**config.mk**
```make
export PLATFORM = asap7
export DESIGN_NAME = dice_roller_multi
export DESIGN_NICKNAME = d
export VERILOG_FILES = /design/src/rtl/dice_roller_multi_pkg.sv /design/src/rtl/dice_roller_multi_channel.sv /design/src/rtl/dice_roller_multi.sv
export SDC_FILE = /design/constraint.sdc
export NUM_CORES = 1
export LEC_CHECK = 0
export ABC_AREA = 1
export BUFFER_PORTS_ARGS = -buffer_cell BUFx2_ASAP7_75t_R
export CORE_MARGIN = 1
export CORE_UTILIZATION = 65
export CORNER = TC
export CTS_CLUSTER_SIZE = 28
export DETAILED_ROUTE_END_ITERATION = 7
export GPL_TIMING_DRIVEN = 0
export PLACE_DENSITY = 0.86
export SLEW_MARGIN = 20
export SYNTH_ARGS = -nofsm -noshare
export SYNTH_HDL_FRONTEND = slang
export SYNTH_SLANG_ARGS = --single-unit
```
**constraint.sdc**
```tcl
# times in ps, capacitances in fF
create_clock -name clk -period 540 [get_ports clk]
set_input_delay 54 -clock clk [delete_from_list [all_inputs] [get_ports clk]]
set_output_delay 54 -clock clk [all_outputs]
set_load 2 [all_outputs]
```
**src/rtl/dice_roller_multi_pkg.sv**
```systemverilog
`default_nettype none
// ============================================================================
//  Module   : dice_roller_multi_pkg
//  Brief    : Shared FSM encodings, LFSR taps and helpers for the dice roller.
//  Revision : 1.0
// ============================================================================
package dice_roller_multi_pkg;

    typedef enum logic [1:0] {
        ST_IDLE   = 2'd0,
        ST_ROLL   = 2'd1,
        ST_SETTLE = 2'd2
    } dice_state_t;

    localparam logic [7:0] C_LFSR_TAPS = 8'hB8;
    localparam int         C_FACE_W    = 4;

    // Right-shifting Galois form of x^8+x^6+x^5+x^4+1.
    function automatic logic [7:0] lfsr_step(input logic [7:0] v);
        return {1'b0, v[7:1]} ^ (v[0] ? C_LFSR_TAPS : 8'h00);
    endfunction

    // An all-zero LFSR would lock up, so a zero seed is replaced by 1.
    function automatic logic [7:0] lfsr_seed(input logic [7:0] base, input int idx);
        logic [7:0] s;
        s = base ^ 8'(8'h35 * (idx + 1));
        return (s == 8'h00) ? 8'h01 : s;
    endfunction

endpackage
`default_nettype wire

```
**src/rtl/dice_roller_multi_channel.sv**
```systemverilog
`default_nettype none
// ============================================================================
//  Module   : dice_channel
//  Brief    : One die: free-running LFSR, roll/settle FSM and settle counter.
//  Revision : 1.0
// ============================================================================
module dice_channel
    import dice_roller_multi_pkg::*;
#(
    parameter int         FACES        = 6,
    parameter int         SETTLE_TICKS = 5,
    parameter logic [7:0] SEED         = 8'hA5,
    parameter int         CH_IDX       = 0
) (
    input  logic                clk,
    input  logic                rst,
    input  logic                tick,
    input  logic                start,
    output logic [C_FACE_W-1:0] dice,
    output logic                valid,
    output logic                done
);

    localparam logic [7:0] c_seed      = lfsr_seed(SEED, CH_IDX);
    localparam logic [3:0] c_settle_ld = 4'(SETTLE_TICKS - 1);

    logic [7:0]          r_lfsr;
    dice_state_t         r_state, w_state_nxt;
    logic [3:0]          r_settle_cnt, w_settle_nxt;
    logic [C_FACE_W-1:0] r_dice, w_dice_nxt;
    logic                r_valid, w_valid_nxt;
    logic                r_done, w_done_nxt;
    logic [C_FACE_W-1:0] w_draw;

    assign w_draw = C_FACE_W'(r_lfsr % 8'(FACES)) + C_FACE_W'(1);

    always_comb begin
        w_state_nxt  = r_state;
        w_settle_nxt = r_settle_cnt;
        w_dice_nxt   = r_dice;
        w_valid_nxt  = r_valid;
        w_done_nxt   = 1'b0;
        if (tick) begin
            case (r_state)
                ST_IDLE: begin
                    if (start) begin
                        w_dice_nxt  = w_draw;
                        w_valid_nxt = 1'b0;
                        w_state_nxt = ST_ROLL;
                    end
                end
                ST_ROLL: begin
                    w_dice_nxt = w_draw;
                    if (!start) begin
                        w_settle_nxt = c_settle_ld;
                        w_state_nxt  = ST_SETTLE;
                    end
                end
                ST_SETTLE: begin
                    if (start) begin
                        w_dice_nxt  = w_draw;
                        w_state_nxt = ST_ROLL;
                    end else if (r_settle_cnt == 4'd0) begin
                        // Freeze tick: the face shown is the last settle draw.
                        w_valid_nxt = 1'b1;
                        w_done_nxt  = 1'b1;
                        w_state_nxt = ST_IDLE;
                    end else begin
                        w_dice_nxt   = w_draw;
                        w_settle_nxt = r_settle_cnt - 4'd1;
                    end
                end
                default: w_state_nxt = ST_IDLE;
            endcase
        end
    end

    always_ff @(posedge clk) begin
        if (rst) begin
            r_lfsr       <= c_seed;
            r_state      <= ST_IDLE;
            r_settle_cnt <= 4'd0;
            r_dice       <= C_FACE_W'(1);
            r_valid      <= 1'b0;
            r_done       <= 1'b0;
        end else begin
            r_lfsr       <= lfsr_step(r_lfsr);
            r_state      <= w_state_nxt;
            r_settle_cnt <= w_settle_nxt;
            r_dice       <= w_dice_nxt;
            r_valid      <= w_valid_nxt;
            r_done       <= w_done_nxt;
        end
    end

    assign dice  = r_dice;
    assign valid = r_valid;
    assign done  = r_done;

endmodule
`default_nettype wire

```
**src/rtl/dice_roller_multi.sv**
```systemverilog
`default_nettype none
// ============================================================================
//  Module   : dice_roller_multi
//  Brief    : N-channel electronic dice with shared roll-tick divider.
//             Define DICE_SUM_EN to add the registered 8-bit `sum` output.
//  Revision : 1.0
// ============================================================================
module dice_roller_multi
    import dice_roller_multi_pkg::*;
#(
    parameter int         N_DICE       = 2,
    parameter int         FACES        = 6,
    parameter int         TICK_DIV     = 100,
    parameter int         SETTLE_TICKS = 5,
    parameter logic [7:0] SEED         = 8'hA5
) (
    input  logic                         clk,
    input  logic                         rst,
    input  logic [N_DICE-1:0]            start,
    output logic [C_FACE_W*N_DICE-1:0]   dice,
    output logic [N_DICE-1:0]            valid,
    output logic [N_DICE-1:0]            done,
`ifdef DICE_SUM_EN
    output logic [7:0]                   sum,
`endif
    output logic                         tick
);

    localparam int                c_div_w    = $clog2(TICK_DIV);
    localparam logic [c_div_w-1:0] c_div_last = c_div_w'(TICK_DIV - 1);
    localparam logic [c_div_w-1:0] c_div_pre  = c_div_w'(TICK_DIV - 2);

    logic [c_div_w-1:0] r_div_cnt;
    logic               r_tick;

    // Tick is registered one count early so it is high exactly while the
    // counter sits at its last value.
    always_ff @(posedge clk) begin
        if (rst) begin
            r_div_cnt <= '0;
            r_tick    <= 1'b0;
        end else begin
            r_div_cnt <= (r_div_cnt == c_div_last) ? '0 : r_div_cnt + c_div_w'(1);
            r_tick    <= (r_div_cnt == c_div_pre);
        end
    end

    assign tick = r_tick;

    for (genvar gi = 0; gi < N_DICE; gi++) begin : g_ch
        dice_channel #(
            .FACES        (FACES),
            .SETTLE_TICKS (SETTLE_TICKS),
            .SEED         (SEED),
            .CH_IDX       (gi)
        ) u_ch (
            .clk   (clk),
            .rst   (rst),
            .tick  (r_tick),
            .start (start[gi]),
            .dice  (dice[C_FACE_W*gi +: C_FACE_W]),
            .valid (valid[gi]),
            .done  (done[gi])
        );
    end

`ifdef DICE_SUM_EN
    if (N_DICE * FACES > 255) begin : g_sum_range_err
        $error("dice_roller_multi: N_DICE*FACES exceeds the 8-bit sum range");
    end

    logic [7:0] w_sum;
    logic [7:0] r_sum;

    always_comb begin
        w_sum = 8'd0;
        for (int i = 0; i < N_DICE; i++) begin
            w_sum = w_sum + 8'(dice[C_FACE_W*i +: C_FACE_W]);
        end
    end

    always_ff @(posedge clk) begin
        if (rst) begin
            r_sum <= 8'(N_DICE);
        end else begin
            r_sum <= w_sum;
        end
    end

    assign sum = r_sum;
`endif

endmodule
`default_nettype wire

```
==> run metrics, run 1 <==
ANT cells=0; Post-synth top cells=INVx1 (55), DFFHQNx1 (46), NOR2x1 (32); Max Buffers Root-to-Sink=2; Net count, final=350; biggest area consumer among synthesized cells=DFFHQNx1; crit path DAT=a little under 400 ps; Synth area leaders=DFFHQNx1 (35%), OAI21x1 (8.0%), NOR2x1 (7.3%); TritonCTS clock tree=built; cell breakdown of the critical path=INVx2 -> OAI21x1 -> OAI21x1 -> AND2x2 -> OAI21x1 -> NAND2x2 -> NAND2x2 -> OAI21x1 -> INVx1 -> AOI21x1 -> OAI21x1 -> OAI21x1 -> AOI21x1; skew final=~5.0 ps; CTS sink count=46; DP Wirelength=423 um; Crit-path slowest cell=DFFHQNx1; M2 wire length=between 200 and 250 um; Post-CTS Resized=0; Chip Height=slightly below 10 um; synthesized area=between 30 and 40 um2; CTS Root Cell=BUFx2; Tot GR Track Use=under 10%; Worst setup EP type=flip-flop; M4 WL=34 um; measured slew at the worst slew-check pin=between 60 and 70 ps; Hold Crit Start=start[0]; Slew Limit Headroom=roughly 81%; via count=2500; max cap viols=0; die area=93.2 um2; Area Growth Syn to Fin=8.42%; H-tree Lvls=2; ratio of cells with drive above 1 in the final layout=around a quarter; Worst-Skew Late Latency=about 55 ps; die width=just under 10 um; Placement Rows=28; CTS Buf Count=5; fin crit period=about 360 ps; setup TNS=0 ps; final wirelength=around 530 um; worst reg2reg startpoint=g_ch[0].u_ch.r_lfsr[6]; Synth top area share=between 30% and 40%; final setup violating endpoints=0; first drt pass iteration count=2; fin crit share=about two thirds; ys async rst share=0%; Synth Register Bits=46; M3 Routed Length=~270 um; Iter 0 DRT Violations=32; Data required, critical path=between 500 and 600 ps; DRT antenna net count=0; sequential fraction of the synthesis area=35.2%; leakage=roughly 37 nW; synth warn=1; Via density=around 6.2; critical path's most frequent cell=OAI21x1; largest net degree at the start of global routing=13; clock slew at reported path FFs=38 ps; post-layout util=between 70% and 80%; Post-Synthesis Mean Instance Area=roughly 0.12 um2; non-filler cells, final=approximately 400; Final Hold Fails=0; number of different library cells in the post-synthesis netlist=29; post-synthesis cell count=324; hold-fix buffer count after cts=0; num ports=17; Starting Density=around two thirds; hold crit path type=in -> reg; vias in the first global route=about 2500; count leader, synth=INVx1; status=completed; RSZ-0062 raised after global routing=no; WS Path Type=reg -> reg; first-pass GRT wire length=963 um; Port Buffer Count=14; count of pins over their slew limit=0; global route overflow=0; Power Density=between 4000 and 5000 nW/um2; Final GP Congestion=0.514; core area=around 58 um2; Max IR drop VDD=between 1000 and 1500 uV; Critical Path Start Type=flip-flop; DRC=0; Top FF cell, synth=DFFHQNx1; Worst setup startpoint=g_ch[0].u_ch.r_lfsr[6]; postcts setup bufs=0; fmax=roughly 2800 MHz; WL/cell=1.33 um; CP max stage delay=77 ps; Placed Cells=395; critical-path maximum fanout=5
## metrics by stage
stage               instance area [um2]  total power [W]  setup slack (ps)  hold slack, ps
floorplan                          38.1         0.000139               210            49.5
global placement                   40.8         0.000141               198            51.7
detailed placement                 40.8         0.000142               190            51.7
CTS                                41.3         0.000181               184            29.7
global route                       41.3         0.000185               167            28.9
finish                             41.3         0.000180               184            31.9
## report_power, final
| part | total, W | internal [W] | switching, W |
|---|---|---|---|
| sequential | 0.000104 | 0.000102 | 0.00000220 |
| combinational | 0.0000335 | 0.0000117 | 0.0000217 |
| clock | 0.0000426 | 0.0000131 | 0.0000295 |
| total | 0.000180 | 0.000127 | 0.0000534 |
## kinds of logic (layout without fill, tap and decap cells)
kind of cell           after synthesis  in the layout  synth area share (%)
AND/OR/NAND/NOR                    104            104                  27.1
AO/OA/AOI/OAI                       92             92                  26.3
buffers and inverters               81            102                  11.3
flip-flops                          46             46                  35.2
other                                1              2                 0.115
## final cells by class
cell class,count,area [um2]
fill,333,16.3
buffer,15,1.22
tap,56,1.63
sequential,46,13.4
timing repair buffer,14,1.02
tie,2,0.0875
clock buffer,7,0.510
inverter,66,3.08
multi-input combinational,196,20.3
## path summary, 6_finish.rpt
kind / slack [ps] / to / depth (start not counted)
setup / recovery: 184 / g_ch[0].u_ch.dice[1] / 13
hold / removal: 32 / g_ch[0].u_ch.valid / 3
setup reg to reg: 184 / g_ch[0].u_ch.dice[1] / 13
hold reg to reg: 51 / g_ch[1].u_ch.r_lfsr[0] / 1
## layout by cell type, fill, tap and decap left out
master    instances
OR2x6             1
AND5x1            1
DFFHQNx1         46
NOR2x1           32
OR4x1             1
AOI21x1          14
BUFx2            33
AND3x1           14
OAI21x1          26
AO221x1           3
OA21x2           20
AND4x1            2
AOI221x1          2
NAND3x1           9
OR5x1             1
OA211x2           4
NOR3x1            1
TIELOx1           2
BUFx8             1
INVx2             9
INVx3             2
NAND2x2           4
AND2x2           10
INVx1            55
NAND2x1          25
OR3x1             2
BUFx3             2
NOR2x2            1
AO21x1           23
## metal layers
| metal | part of all wire [%] | vias to the layer above | track usage, % |
|---|---|---|---|
| M1 | - | 1074 | - |
| M2 | 40 | 1316 | 17.7 |
| M3 | 51 | 88 | 16.2 |
| M4 | 6.4 | 22 | 2.31 |
| M5 | 2.4 | 0 | 1.89 |
| M6 | 0 | 0 | 0 |
| M7 | 0 | - | 0 |
## flip-flops by register name (all words and copies together) (netlist names)
| register | count |
|---|---|
| g_ch.u_ch.r_lfsr | 16 |
| g_ch.u_ch.r_state | 4 |
| g_ch.u_ch.valid | 2 |
| g_ch.u_ch.dice | 6 |
| g_ch.u_ch.r_settle_cnt | 8 |
| r_div_cnt | 7 |
| g_ch.u_ch.done | 2 |
| tick | 1 |
## critical path: cells and delay by family, from the launching register on
family,cells,cell delay (ps)
AOI/OAI and AO/OA,8,159
DFF,1,77
and+or+nand+nor,3,70
buffers and inverters,2,31
(Power assumes the default switching activity.)
==> run 2: changes to the inputs <==
CORE_UTILIZATION = 55   (was 65)
PLACE_DENSITY = 0.78   (was 0.86)
clock period = 325 ps   (was 540 ps; I/O delays follow)
==> run 2 against run 1 <==
The flow now finishes with violations (setup timing). Utilization down 7.1 points. Cell count is 6.0% higher. Sequential power grew 66%. Combinational power rose by 91%. First-iteration DRC count rose by 53%. Worst hold slack worse by 23 ps. Register-to-register slack worse by 200 ps. Worst setup slack got worse by 200 ps. Non-clock buffer count is 20 higher. Final area increased by 4.8%. Global-route usage fell by 1.2 points. Routed wire length increased by 1.9%.
==> run metrics, run 2 (synthesized netlist as in run 1, its figures left out) <==
fin worst setup slack=-16.4 ps (-201 ps); Max Buffers Root-to-Sink=2 (unchanged); Port Buffer Count=14 (unchanged); count of pins over their slew limit=0 (unchanged); DRT antenna net count=0 (unchanged); num ports=17 (unchanged); CTS Root Cell=BUFx2; die width=10.3 um (+6.9%); vias in the first global route=2442 (-0.37%); DP Wirelength=406 um (-4.0%); max cap viols=0 (unchanged); cell breakdown of the critical path=INVx2 -> OAI21x1 -> OAI21x1 -> AND2x2 -> OAI21x1 -> BUFx6f -> NAND3x1 -> OAI21x1 -> NOR2x1 -> INVx1 -> AOI21x1 -> OAI21x1 -> AOI21x1; core area=66.9 um2 (+16%); skew final=4.94 ps (-0.0527 ps); Crit-path slowest cell=DFFHQNx1; Worst-Skew Late Latency=54 ps (about the same); most frequent cells in the layout=INVx1 (55), DFFHQNx1 (46), BUFx2 (33); Via density=5.99 (-3.7%); Max IR drop VDD=1880 uV (+86%); biggest regs=g_ch.u_ch.r_lfsr x16, g_ch.u_ch.r_settle_cnt x8, r_div_cnt x7; CP max stage delay=76 ps (about the same); Power Density=7090 nW/um2 (+63%); Area Growth Syn to Fin=13.6%; post-layout util=64.7% (-7.1 points); Most flops, register=g_ch.u_ch.r_lfsr; Critical Path Start Type=flip-flop; Worst setup EP type=flip-flop; Placement Rows=30 (+7.1%); fin crit share=105% (+39 points); Total Power=0.000307 W (+70%); clock slew at reported path FFs=38 ps (about the same); pre-CTS setup slack=-21.2 ps (-211 ps); fmax=2930 MHz (+4.2%); critical path's most frequent cell=OAI21x1; Final Hold Fails=0 (unchanged); Slew Limit Headroom=80.8% (-0.12 points); fin crit period=341 ps (-14.3 ps); hold-fix buffer count after cts=0 (unchanged); WS Path Type=reg -> reg; crit path DAT=380 ps (-15 ps); TritonCTS clock tree=built; final setup violating endpoints=4 (+4); final wirelength=544 um (+1.9%); DRC=0 (unchanged); setup TNS=-44.5 ps (-44.5 ps); measured slew at the worst slew-check pin=61.4 ps (+0.397 ps); ANT cells=0 (unchanged); Net count, final=370 (+5.7%); failing checks=setup timing; worst hold margin=9.35 ps (-22.6 ps); critical-path maximum fanout=5 (unchanged); die area=107 um2 (+14%); WL/cell=1.28 um (-3.9%); CTS Buf Count=5 (unchanged); most common cell after layout, fill and taps aside=INVx1; via count=2552 (+2.1%); Chip Height=10.3 um (+6.9%); H-tree Lvls=2 (unchanged); Starting Density=56.9% (-9.3 points); CTS sink count=46 (unchanged); first drt pass iteration count=4 (+2); largest net degree at the start of global routing=13 (unchanged); ratio of cells with drive above 1 in the final layout=29.5% (+4.4 points); number of flip-flops in the largest register=16 (unchanged); first-pass GRT wire length=982 um (+2.0%); status=finished, violations left; hold crit path type=in -> reg; Final GP Congestion=0.510 (-0.70%); Tot GR Track Use=6.70% (-1.2 points); Data required, critical path=364 ps (-216 ps); RSZ-0062 raised after global routing=yes; global route overflow=0 (unchanged); leakage=40.0 nW (+8.7%); Iter 0 DRT Violations=49 (+53%)
[run 2: cell count changes in the layout (fill, tap and decap cells not counted)]
cell	delta
BUFx3	+19
BUFx6f	+1
NAND2x1	-1
NAND2x2	+1
[run 2: routing by layer]
metal / wire (um) / part of all wire [%] / GRT usage (%)
M7: 0 / 0 / 0
M6: 0 / 0 / 0
M2: 231 / 42 / 15.0
M3: 274 / 50 / 14.0
M5: 9 / 1.7 / 1.36
M4: 29 / 5.3 / 1.83
[run 2: per-stage QoR]
stage	cell area, um2	cells
floorplan	38.1	325
global placement	40.9	399
detailed placement	40.9	399
CTS	42.8	421
global route	43.3	426
finish	43.3	426
[run 2: what timing repair did]
item                                    4_1_cts  5_1_grt
endpoints found under the setup margin        4        4
gates resized for setup                       0        1
pin swaps                                    13       18
setup buffers                                15        5
[run 2: path summary, 6_finish.rpt]
path | from | endpoint | slack [ps] | cells past startpoint
worst max-delay path | g_ch[0].u_ch.r_lfsr[6] | g_ch[0].u_ch.dice[1] | -16 | 13
worst min-delay path | start[0] | g_ch[0].u_ch.valid | 9 | 3
worst max register to register | g_ch[0].u_ch.r_lfsr[6] | g_ch[0].u_ch.dice[1] | -16 | 13
worst min register to register | g_ch[1].u_ch.r_lfsr[1] | g_ch[1].u_ch.r_lfsr[0] | 52 | 1
[run 2: critical path, delay by kind of cell, from the launching register on]
kind                   cells  cell delay, ps
AOI/OAI and AO/OA          7             127
DFF                        1              76
and+or+nand+nor            3              64
buffers and inverters      3              57
[run 2: final cells by class]
type | instances | area [um2]
Multi-Input combinational cell | 196 | 20.4
Inverter | 66 | 3.08
Clock buffer | 7 | 0.510
Tie cell | 2 | 0.0875
Sequential cell | 46 | 13.4
Timing Repair Buffer | 34 | 2.83
Buffer | 15 | 1.22
Fill cell | 370 | 23.6
Tap cell | 60 | 1.75
[run 2: where the power goes]
part	total [W]	switching [W]	internal [W]	leakage [nW]
sequential	0.000173	0.00000356	0.000169	10.1
clock	0.0000703	0.0000485	0.0000218	0.477
combinational	0.0000640	0.0000378	0.0000262	29.4
==> run 3: changes to the inputs <==
RECOVER_POWER = 100   (was default)
==> run 3 against run 2 <==
Largest power group unchanged. The flow still finishes with violations (setup timing). Sequential cell count unchanged. Maximum frequency about the same. Global-route usage unchanged.
==> run metrics, run 3 (synthesized netlist as in run 1, its figures left out) <==
Worst-Skew Late Latency=54 ps (about the same); Max Buffers Root-to-Sink=2 (unchanged); Tot GR Track Use=6.70% (unchanged); core area=66.9 um2 (unchanged); measured slew at the worst slew-check pin=61.4 ps (+0.00729 ps); non-filler cells, final=426 (unchanged); TritonCTS clock tree=built; status=finished, violations left; r2r endpoint=g_ch[0].u_ch.dice[1]; M4 WL=29 um (unchanged); H-tree Lvls=2 (unchanged); most common cell after layout, fill and taps aside=INVx1; CTS sink count=46 (unchanged); WL/cell=1.28 um (unchanged); crit path DAT=380 ps (about the same); Data required, critical path=364 ps (about the same); biggest regs=g_ch.u_ch.r_lfsr x16, g_ch.u_ch.r_settle_cnt x8, r_div_cnt x7; final wirelength=544 um (unchanged); DRC=0 (unchanged); skew final=4.94 ps (+0.000380 ps); Most flops, register=g_ch.u_ch.r_lfsr; worst reg2reg startpoint=g_ch[0].u_ch.r_lfsr[6]; most frequent cells in the layout=INVx1 (55), DFFHQNx1 (46), BUFx2 (36); post-layout util=64.6% (-0.065 points); Area Growth Syn to Fin=13.5%; Chip Height=10.3 um (unchanged); Power Density=7090 nW/um2 (about the same); vias in the first global route=2442 (unchanged); largest net degree at the start of global routing=13 (unchanged); Final Hold Fails=0 (unchanged); ANT cells=0 (unchanged); failing checks=setup timing; Worst setup EP type=flip-flop; hold crit path type=in -> reg; final setup violating endpoints=4 (unchanged); CTS Root Cell=BUFx2; Critical Path Start Type=flip-flop; first drt pass iteration count=4 (unchanged); Port Buffer Count=14 (unchanged); Reg2Reg Setup Slack=-17 ps (about the same); Slew Limit Headroom=80.8% (about the same); global route overflow=0 (unchanged); hold depth=3 (unchanged); M2 wire length=230 um (-0.43%); Placed Cells=399 (unchanged); fin crit share=105% (about the same); DP Wirelength=406 um (unchanged); die area=107 um2 (unchanged); Total Power=0.000307 W (about the same); CTS Buf Count=5 (unchanged); WHS Endpoint=g_ch[0].u_ch.valid; count of pins over their slew limit=0 (unchanged); DRT antenna net count=0 (unchanged); via count=2549 (-0.12%); ratio of cells with drive above 1 in the final layout=29.5% (unchanged); Worst R2R Path Depth=13 (unchanged); number of flip-flops in the largest register=16 (unchanged); post-route cell area=43.2 um2 (-0.10%); Iter 0 DRT Violations=54 (+10%); fin worst setup slack=-16.7 ps (-0.257 ps); Final GP Congestion=0.510 (unchanged); max cap viols=0 (unchanged); critical-path maximum fanout=5 (unchanged); fin crit period=342 ps (+0.257 ps); Net count, final=370 (unchanged); WS Path Type=reg -> reg; hold-fix buffer count after cts=0 (unchanged); RSZ-0062 raised after global routing=yes; Hold Crit Start=start[0]; Placed Area=40.9 um2 (unchanged); clock slew at reported path FFs=38 ps (about the same); die width=10.3 um (unchanged); leakage=39.8 nW (-0.42%); M3 Routed Length=274 um (unchanged); Max IR drop VDD=1880 uV (about the same); Placement Rows=30 (unchanged); first-pass GRT wire length=982 um (unchanged); fmax=2930 MHz (about the same); Via density=5.98 (-0.12%); num ports=17 (unchanged); Starting Density=56.9% (unchanged)
## run 3: per-layer routing
metal | vias up | share of wire, % | global-route usage (%)
M2 | 1338 | 42 | 15.0
M6 | 0 | 0 | 0
M7 | - | 0 | 0
M5 | 0 | 1.7 | 1.36
M4 | 17 | 5.3 | 1.83
M1 | 1114 | - | -
M3 | 80 | 50 | 14.0
## run 3: repair_timing
item / 4_1_cts / 5_1_grt
setup buffers: 15 / 5
setup endpoints to repair: 4 / 4
resized for setup: 0 / 1
pin swaps: 13 / 18
## run 3: worst max path at each step
stage                           end  slack [ps]                   start
4_1_cts        g_ch[0].u_ch.dice[1]         -18  g_ch[0].u_ch.r_lfsr[6]
5_1_grt        g_ch[0].u_ch.dice[1]         -32  g_ch[0].u_ch.r_lfsr[6]
6_report       g_ch[0].u_ch.dice[1]         -17  g_ch[0].u_ch.r_lfsr[6]
2_1_floorplan  g_ch[1].u_ch.dice[1]          -5  g_ch[1].u_ch.r_lfsr[6]
3_3_place_gp   g_ch[1].u_ch.dice[1]         -17  g_ch[1].u_ch.r_lfsr[6]
3_5_place_dp   g_ch[1].u_ch.dice[1]         -21  g_ch[1].u_ch.r_lfsr[7]
## run 3: critical path, stage by stage, from the launching register on
cell	delay [ps]
DFFHQNx1	76
INVx2	17
OAI21x1	17
OAI21x1	33
AND2x2	27
OAI21x1	20
BUFx6f	25
NAND3x1	14
OAI21x1	20
NOR2x1	23
INVx1	15
AOI21x1	13
OAI21x1	12
AOI21x1	12
## run 3: layout make-up
class | instances | area, um2
buffer | 15 | 1.21
inverter | 66 | 3.08
clock buffer | 7 | 0.510
timing repair buffer | 34 | 2.80
sequential | 46 | 13.4
fill | 371 | 23.7
multi-input combinational | 196 | 20.4
tie | 2 | 0.0875
tap | 60 | 1.75
## run 3: metrics by stage
step | worst slack (ps) | hold WS, ps | setup TNS, ps
after floorplan | -5.39 | 49.5 | -7.81
after global placement | -17.5 | 52.3 | -57.3
after detailed placement | -21.2 | 52.5 | -68.7
after CTS | -18.3 | 7.84 | -48.5
after global routing | -31.7 | 7.64 | -108
final | -16.7 | 9.34 | -44.6
## run 3: where the power goes
group / leakage [nW] / switching, W / internal (W)
logic: 29.2 / 0.0000378 / 0.0000261
registers: 10.1 / 0.00000355 / 0.000169
clock network: 0.477 / 0.0000485 / 0.0000218
total: 39.8 / 0.0000898 / 0.000217
